--- config.mk ---
export PLATFORM = ihp-sg13g2
export DESIGN_NAME = tlut_prod_drain
export DESIGN_NICKNAME = d
export VERILOG_FILES = /design/src/rtl/tlut_prod_drain.sv
export SDC_FILE = /design/constraint.sdc
export NUM_CORES = 2
export LEC_CHECK = 0
export BUFFER_PORTS_ARGS = -buffer_cell sg13g2_buf_2
export CORE_UTILIZATION = 50
export DETAILED_ROUTE_END_ITERATION = 7
export HOLD_SLACK_MARGIN = 0.05
export PLACE_DENSITY_LB_ADDON = 0.08
export SLEW_MARGIN = 20
export SYNTH_ARGS = -nofsm -noshare
export SYNTH_HDL_FRONTEND = slang
export SYNTH_SLANG_ARGS = --single-unit
--- constraint.sdc ---
create_clock -name clk -period 13.8 [get_ports clk]
set_input_delay 0.69 -clock clk [delete_from_list [all_inputs] [get_ports clk]]
set_output_delay 0.69 -clock clk [all_outputs]
set_load 0.03 [all_outputs]
--- src/rtl/tlut_prod_drain.sv ---
// Accumulates SIMD temporal-LUT product windows into result tiles and drains each
// tile row by row over a valid/ready interface. Optional macro: TLUT_DRAIN_SAT_EN.
module tlut_prod_drain #(
   parameter int DIM_A     = 4,
   parameter int DIM_C     = 4,
   parameter int ACC_WIDTH = 12,
   parameter int DIM_B     = 4,
   parameter int OUT_WIDTH = 14,
   localparam int ROW_W    = (DIM_C > 1) ? $clog2(DIM_C) : 1
) (
   input  logic                                       clk,
   input  logic                                       rst,
   input  logic                                       window_done,
   input  logic [DIM_C-1:0][DIM_A-1:0][ACC_WIDTH-1:0] product_in,
   output logic                                       out_valid,
   input  logic                                       out_ready,
   output logic [DIM_A-1:0][OUT_WIDTH-1:0]            out_data,
   output logic [ROW_W-1:0]                           out_row,
   output logic                                       out_last,
   output logic                                       tile_busy,
   output logic                                       overrun
);

   localparam int WIN_W = (DIM_B > 1) ? $clog2(DIM_B) : 1;
   localparam int SUM_W = ACC_WIDTH + $clog2(DIM_B) + 1;
   localparam logic [WIN_W-1:0] LAST_WIN = WIN_W'(DIM_B - 1);
   localparam logic [ROW_W-1:0] LAST_ROW = ROW_W'(DIM_C - 1);
   localparam logic [SUM_W-1:0] OUT_MAX  = {{(SUM_W-OUT_WIDTH){1'b0}}, {OUT_WIDTH{1'b1}}};

   typedef enum logic {IDLE, DRAIN} state_t;

   logic [DIM_C-1:0][DIM_A-1:0][SUM_W-1:0]     acc_q, acc_d, sum;
   logic [DIM_C-1:0][DIM_A-1:0][OUT_WIDTH-1:0] buf_q, buf_d, sum_red;
   logic [WIN_W-1:0]                           win_cnt_q, win_cnt_d;
   state_t                                     state_q, state_d;
   logic [ROW_W-1:0]                           row_q, row_d, row_nxt;
   logic                                       out_valid_q, out_valid_d;
   logic [DIM_A-1:0][OUT_WIDTH-1:0]            out_data_q, out_data_d;
   logic                                       out_last_q, out_last_d;
   logic                                       tile_busy_q, tile_busy_d;
   logic                                       overrun_q, overrun_d;
   logic                                       tile_done, handshake, last_hs, drain_free, load;

   // The first window of a tile ignores stale accumulator contents, so no clear cycle is needed.
   always_comb begin
      for (int c = 0; c < DIM_C; c++) begin
         for (int a = 0; a < DIM_A; a++) begin
            sum[c][a] = ((win_cnt_q == '0) ? '0 : acc_q[c][a]) + SUM_W'(product_in[c][a]);
`ifdef TLUT_DRAIN_SAT_EN
            sum_red[c][a] = (sum[c][a] > OUT_MAX) ? OUT_MAX[OUT_WIDTH-1:0] : sum[c][a][OUT_WIDTH-1:0];
`else
            sum_red[c][a] = sum[c][a][OUT_WIDTH-1:0];
`endif
         end
      end
   end

   always_comb begin
      tile_done  = window_done && (win_cnt_q == LAST_WIN);
      handshake  = out_valid_q && out_ready;
      last_hs    = handshake && (row_q == LAST_ROW);
      // A tile finishing on the same cycle the last row leaves sees the drain as free.
      drain_free = (state_q == IDLE) || last_hs;
      load       = tile_done && drain_free;
      row_nxt    = row_q + ROW_W'(1);

      acc_d       = acc_q;
      win_cnt_d   = win_cnt_q;
      buf_d       = buf_q;
      state_d     = state_q;
      row_d       = row_q;
      out_valid_d = out_valid_q;
      out_data_d  = out_data_q;
      out_last_d  = out_last_q;
      tile_busy_d = tile_busy_q;
      overrun_d   = overrun_q || (tile_done && !drain_free);

      if (window_done) begin
         acc_d     = sum;
         win_cnt_d = tile_done ? '0 : win_cnt_q + WIN_W'(1);
      end

      if (load) begin
         buf_d       = sum_red;
         state_d     = DRAIN;
         row_d       = '0;
         out_valid_d = 1'b1;
         out_data_d  = sum_red[0];
         out_last_d  = (DIM_C == 1);
         tile_busy_d = 1'b1;
      end else if (state_q == DRAIN && handshake) begin
         if (last_hs) begin
            state_d     = IDLE;
            row_d       = '0;
            out_valid_d = 1'b0;
            out_last_d  = 1'b0;
            tile_busy_d = 1'b0;
         end else begin
            row_d      = row_nxt;
            out_data_d = buf_q[row_nxt];
            out_last_d = (row_nxt == LAST_ROW);
         end
      end
   end

   always_ff @(posedge clk or posedge rst) begin
      if (rst) begin
         acc_q       <= '0;
         win_cnt_q   <= '0;
         buf_q       <= '0;
         state_q     <= IDLE;
         row_q       <= '0;
         out_valid_q <= 1'b0;
         out_data_q  <= '0;
         out_last_q  <= 1'b0;
         tile_busy_q <= 1'b0;
         overrun_q   <= 1'b0;
      end else begin
         acc_q       <= acc_d;
         win_cnt_q   <= win_cnt_d;
         buf_q       <= buf_d;
         state_q     <= state_d;
         row_q       <= row_d;
         out_valid_q <= out_valid_d;
         out_data_q  <= out_data_d;
         out_last_q  <= out_last_d;
         tile_busy_q <= tile_busy_d;
         overrun_q   <= overrun_d;
      end
   end

   assign out_valid = out_valid_q;
   assign out_data  = out_data_q;
   assign out_row   = row_q;
   assign out_last  = out_last_q;
   assign tile_busy = tile_busy_q;
   assign overrun   = overrun_q;

endmodule

After elaboration in Yosys (flattened, before gate mapping):

Cells that the tools add are included.

* flip-flop bits (word level): 527
* logic and storage cells: 110

* equality and inequality tests: 4
* mux-type cells: 31
* reduce and logical (&&, ||, !) cells: 14
* magnitude comparators: 1
* $add $sub $neg: 18
* bitwise logic cells: 1

Operator list (number)
* $add 15x12->15: 16
* $mux 15: 16
* $mux 56: 4
* $bmux 56 s2: 1
* $mux 2: 4
* $eq 2x2->1 const B: 3
* $logic_and 1x1->1: 6
* $mux 1: 6
* $add 2x1->2 const B: 2
* $reduce_and 2->1: 2
* $reduce_bool 2->1: 2
* $lt 2x3->1 const B: 1
* $logic_not 2->1: 1
* $logic_or 1x1->1: 2
* $ne 2x1->1 const B: 1
* $logic_not 1->1: 1
* $not 1->1: 1

Depth between registers and ports, before layout:

* depth after elaboration: 6
* gate-level depth with buffers: 20
* depth with buffers taken out: 12

Least setup slack after synthesis:

OpenSTA, ideal clock, no wires.

* path kind: in2reg
* start point: in product_in[109] in the netlist's numbering
* end point: reg acc_q[148] in the netlist's numbering
* arrival: 2.567 ns
* cell stages on the path: 18
* slack: 11.116 ns
* path through: buf_2 or2_1 buf_2 a221oi_1 buf_2 o21ai_1 a221oi_1 buf_2 a221oi_1 nand3b_1 buf_2 a221oi_1 a221oi_1 or4_1 buf_2 nand2_1 a21o_1 a21o_1

* cells in the longest elaborated chain, start to end: 1

Ends and longest elaborated chain
* start, declared: line 14 `input logic [DIM_C-1:0][DIM_A-1:0][ACC_WIDTH-1:0] product_in,`
* $add 15x12->15: line 48 `sum[c][a] = ((win_cnt_q == '0) ? '0 : acc_q[c][a]) + SUM_W'(product_in[c][a]);`
* end signal, assigned: line 108 `acc_q <= '0;`
* end signal, assigned: line 119 `acc_q <= acc_d;`
* end, declared: line 32 `logic [DIM_C-1:0][DIM_A-1:0][SUM_W-1:0] acc_q, acc_d, sum;`

Every way passes these cells.
A chain may end at the register's enable or synchronous reset.

Worst setup path in the final report:

* start point: reg win_cnt_q[0]
* end point: reg buf_q[208] in the netlist's numbering

* cells in the longest elaborated chain, start to end: 3
* elaborated cells between the ends (all ways): 6
* those cells by class: add/sub: 1; eq/ne: 1; mux: 1; reduce/logical: 3

Ends and longest elaborated chain
* start, declared: line 34 `logic [WIN_W-1:0] win_cnt_q, win_cnt_d;`
* start signal, assigned: line 120 `win_cnt_q <= win_cnt_d;`
* $logic_not 2->1 / $eq 2x2->1 (equally long branches): line 48, 59
* $mux 15 / $logic_and 1x1->1 (equally long branches): line 48, 59
* $add 15x12->15 / $logic_and 1x1->1 (equally long branches): line 48, 64
* end signal, assigned: line 121 `buf_q <= buf_d;`
* end, declared: line 33 `logic [DIM_C-1:0][DIM_A-1:0][OUT_WIDTH-1:0] buf_q, buf_d, sum_red;`

Parallel ways exist; a longest one is shown, timed or not.

==> impl_metrics.csv <==
group,metric,value,unit
cts,clock_tree.buffer_depth,3,
layout,fillCellCount,7295,
cts,post_cts_hold_buffer_count,0,
detailed_routing,routedLengthmetal2,76200,um
synthesis,ys.flop_type,"sg13g2_dfrbpq_1",
die,effective_utilization_at_floorplan,0.505,
detailed_routing,drt.antenna.violating_nets,0,
detailed_routing,metal4WireLength,4990,um
layout,antenna-diode-count,0,
pwr,power_per_cell_area,117,nW/um^2
detailed_routing,routed_via_density,6.63,
pwr,ir_worst_vdd,0.00287,V
synthesis,synth_nets,4933,
cts,tritoncts,"built",
cts,clock_sinks,458,
layout,net_count_final,4975,
die,fp.dieH,389,um
die,rows,93,
synthesis,avgSynthCellArea,13.2,um^2
setup_path,path_max_fanout,8,
pwr,power.share.switching,0.379,
sta,fin_worst_skew,0.0121,ns
detailed_routing,wl_per_cell,31.9,um
pwr,power_frac_clock,0.170,
cts,clk_latency,0.34,ns
synthesis,yosys.area.top_type_share,0.358,
sta,fanout_violations,1,
cts,h-tree-depth,4,
synthesis,cells_after_synth,4737,
sta,finalCriticalPeriod,3.50,ns
outcome,failed_checks,"fanout limit",
outcome,status,"finished with violations",
detailed_routing,metal3_routed_wirelength,71100,um
die,die-width,389,um
place,place.port_buffers,257,
pwr,p_int,4.78,mW
place,detailed_place_hpwl,124000,um
hold_path,min-delay-path-class,"flip-flop to flip-flop",
sta,fin_crit_sh,0.254,
place,placedInstanceArea,62300,um^2
detailed_routing,route.final.wire_length,152000,um
detailed_routing,drt_pre_antenna_iters,5,
sta,totalNegativeSetupSlack,0,ns
sta,finalSetupViolCount,0,
global_routing,vias_in_the_first_global_route,30900,
sta,hold_viol,0,
global_routing,grt_pass1_wl,225000,um
detailed_routing,dr_drc_count,0,
die,i_o_pins,258,
cts,clk_pin_slew_worst_paths,0.03,ns
synthesis,post-synth-top-area-cell,"sg13g2_dfrbpq_1",
pwr,leakage,3980,nW
synthesis,synthTopCellsByCount,"sg13g2_o21ai_1 (602), sg13g2_nand2_1 (582), sg13g2_buf_1 (542), sg13g2_dfrbpq_1 (458), sg13g2_nor2_1 (376)",
layout,design_area,66000,um^2
pwr,comb_power_share,0.433,
sta,unrepaired_setup_endpoints_after_global_routing,"no",
place,gp_congestion,0.530,
die,core,124000,um^2
synthesis,syn_area,62800,um^2
global_routing,grt_max_degree,17,
flow_run,max-cap-violations,0,
synthesis,post_synth_num_cell_types,37,
sta,max_clock_freq,285,MHz
pwr,pwr-share-seq,0.397,
global_routing,antenna_violations_before_repair,0,
cts,postCtsSetupBuffers,0,
setup_path,critical_path_required,14.00,ns
layout,layout-drive-gt1-share,0.0746,
layout,syn2layout_area_growth,5.21,%
detailed_routing,dr.first_iter.drc_count,2058,
setup_path,setup.worst_path.start_class,"flip-flop",
synthesis,synth.ff_latch_count,458,
cts,clk_root_buffer_cell,"sg13g2_buf_16",
sta,maxSlewHeadroom,0.737,
synthesis,yosysMostFrequentCell,"sg13g2_o21ai_1",
sta,pin_slew_with_the_least_headroom_to_its_limit,0.660,ns
die,die_area,152000,um^2
setup_path,cp-end-kind,"flip-flop",
setup_path,worstSetupPathType,"flip-flop to flip-flop",
global_routing,grt_util_all_layers,0.127,
global_routing,grt.overflow.total,0,
synthesis,ys_warn_count,1,
sta,timing_max_transition_violations_final,0,
setup_path,critPathArrivalTime,3.71,ns
synthesis,post_synth_main_area_contributors,"sg13g2_dfrbpq_1 (36%), sg13g2_o21ai_1 (8.7%), sg13g2_nand2_1 (6.7%)",
cts,cts.repair.resized,0,
detailed_routing,routed-via-count,31700,
pwr,power.switching,2.92,mW
die,tap_cells,0,
synthesis,synth_seq_area_share,0.358,
cts,cts_made_buffers,75,
-- cells in the final DEF (no fill, tap or decap), types with 27 or more instances in the layout --
master	Yosys	layout
sg13g2_nand2_1	582	582
sg13g2_a221oi_1	77	77
sg13g2_nor3_1	100	100
sg13g2_nor4_1	34	34
sg13g2_dfrbpq_1	458	458
sg13g2_nor2_1	376	376
sg13g2_buf_2	104	257
sg13g2_a21o_1	71	71
sg13g2_or2_1	66	66
sg13g2_inv_1	153	153
sg13g2_xor2_1	93	93
sg13g2_xnor2_1	273	273
sg13g2_and2_1	155	155
sg13g2_a21oi_1	370	370
sg13g2_nand2b_1	60	60
sg13g2_buf_16	2	82
sg13g2_nor2b_1	27	27
sg13g2_mux2_1	98	98
sg13g2_buf_1	542	397
sg13g2_nand3_1	184	184
sg13g2_a22oi_1	108	108
sg13g2_o21ai_1	602	602
sg13g2_nand4_1	42	42
-- worst paths after layout --
path                         startpoint          to  slack [ns]  cells past startpoint
max                        win_cnt_q[0]  buf_q[208]       10.30                     17
min                           buf_q[62]   buf_q[62]        0.28                      2
max reg2reg                win_cnt_q[0]  buf_q[208]       10.30                     17
min reg2reg                   buf_q[62]   buf_q[62]        0.28                      2
max in group asynchronous           rst   acc_q[10]       11.33                      9
min in group asynchronous           rst  acc_q[126]        0.72                      2
-- registers in the layout (all words and copies together) (netlist names) --
signal and count:
out_row 2, acc_q 224, win_cnt_q 2, out_valid 1
out_data 56, buf_q 171, out_last 1, overrun 1
-- routing by layer --
metal   vias to the layer above  global-route usage  part of all wire
Metal5                        -                   0           0.00039
Metal1                    16200                   -                 -
Metal3                      686               0.214              0.47
Metal4                       11             0.00225             0.033
Metal2                    14800               0.300              0.50
-- power by group through the flow --
stage | registers (mW) | logic (mW) | clock network (mW)
detailed placement | 3.06 | 3.32 | 0
finish | 3.06 | 3.34 | 1.31
global placement | 3.06 | 3.28 | 0
CTS | 3.05 | 3.33 | 1.31
floorplan | 2.90 | 2.69 | 0
global route | 3.11 | 3.70 | 1.36
-- cells by family (layout without fill, tap and decap cells) --
| logic type | Yosys count | in the layout | share of synthesized area |
|---|---|---|---|
| compound gates | 1234 | 1234 | 0.193 |
| xor+xnor | 366 | 366 | 0.0847 |
| buf+inv | 844 | 891 | 0.104 |
| flops | 458 | 458 | 0.358 |
| mux | 98 | 98 | 0.0283 |
| simple gates | 1737 | 1737 | 0.233 |
-- stage by stage --
| stage | util | power, mW | hold WS, ns | std cells | setup WS [ns] |
|---|---|---|---|---|---|
| 2_1_floorplan | - | 5.58 | 0.261 | 4737 | 5.21 |
| 3_3_place_gp | 0.501 | 6.35 | 0.272 | 4702 | 10.41 |
| 3_5_place_dp | 0.501 | 6.38 | 0.277 | 4702 | 10.29 |
| 4_1_cts | 0.531 | 7.69 | 0.284 | 4784 | 10.31 |
| 5_1_grt | 0.531 | 8.17 | 0.291 | 4784 | 9.94 |
| 6_report | 0.531 | 7.70 | 0.284 | 4784 | 10.30 |
-- cell type report --
class	instances	area, um^2	area share
clock buffer	82	3720	0.0563
sequential	458	22400	0.340
multi-input combinational	3435	33800	0.512
inverter	155	847	0.0128
timing repair buffer	654	5210	0.0789
-- worst max-delay path: stages, from the launching register on --
cell and delay, ns:
sg13g2_dfrbpq_1 0.18, sg13g2_buf_1 0.18, sg13g2_or2_1 0.37, sg13g2_buf_1 0.26, sg13g2_buf_1 0.19, sg13g2_buf_1 0.21, sg13g2_buf_1 0.25, sg13g2_nand2_1 0.12
sg13g2_a22oi_1 0.21, sg13g2_a221oi_1 0.17, sg13g2_nor4_1 0.27, sg13g2_o21ai_1 0.13, sg13g2_nor3_1 0.18, sg13g2_nor3_1 0.08, sg13g2_o21ai_1 0.23, sg13g2_o21ai_1 0.14
sg13g2_xor2_1 0.13, sg13g2_o21ai_1 0.09
No activity file was read; power rests on OpenSTA's default activity.
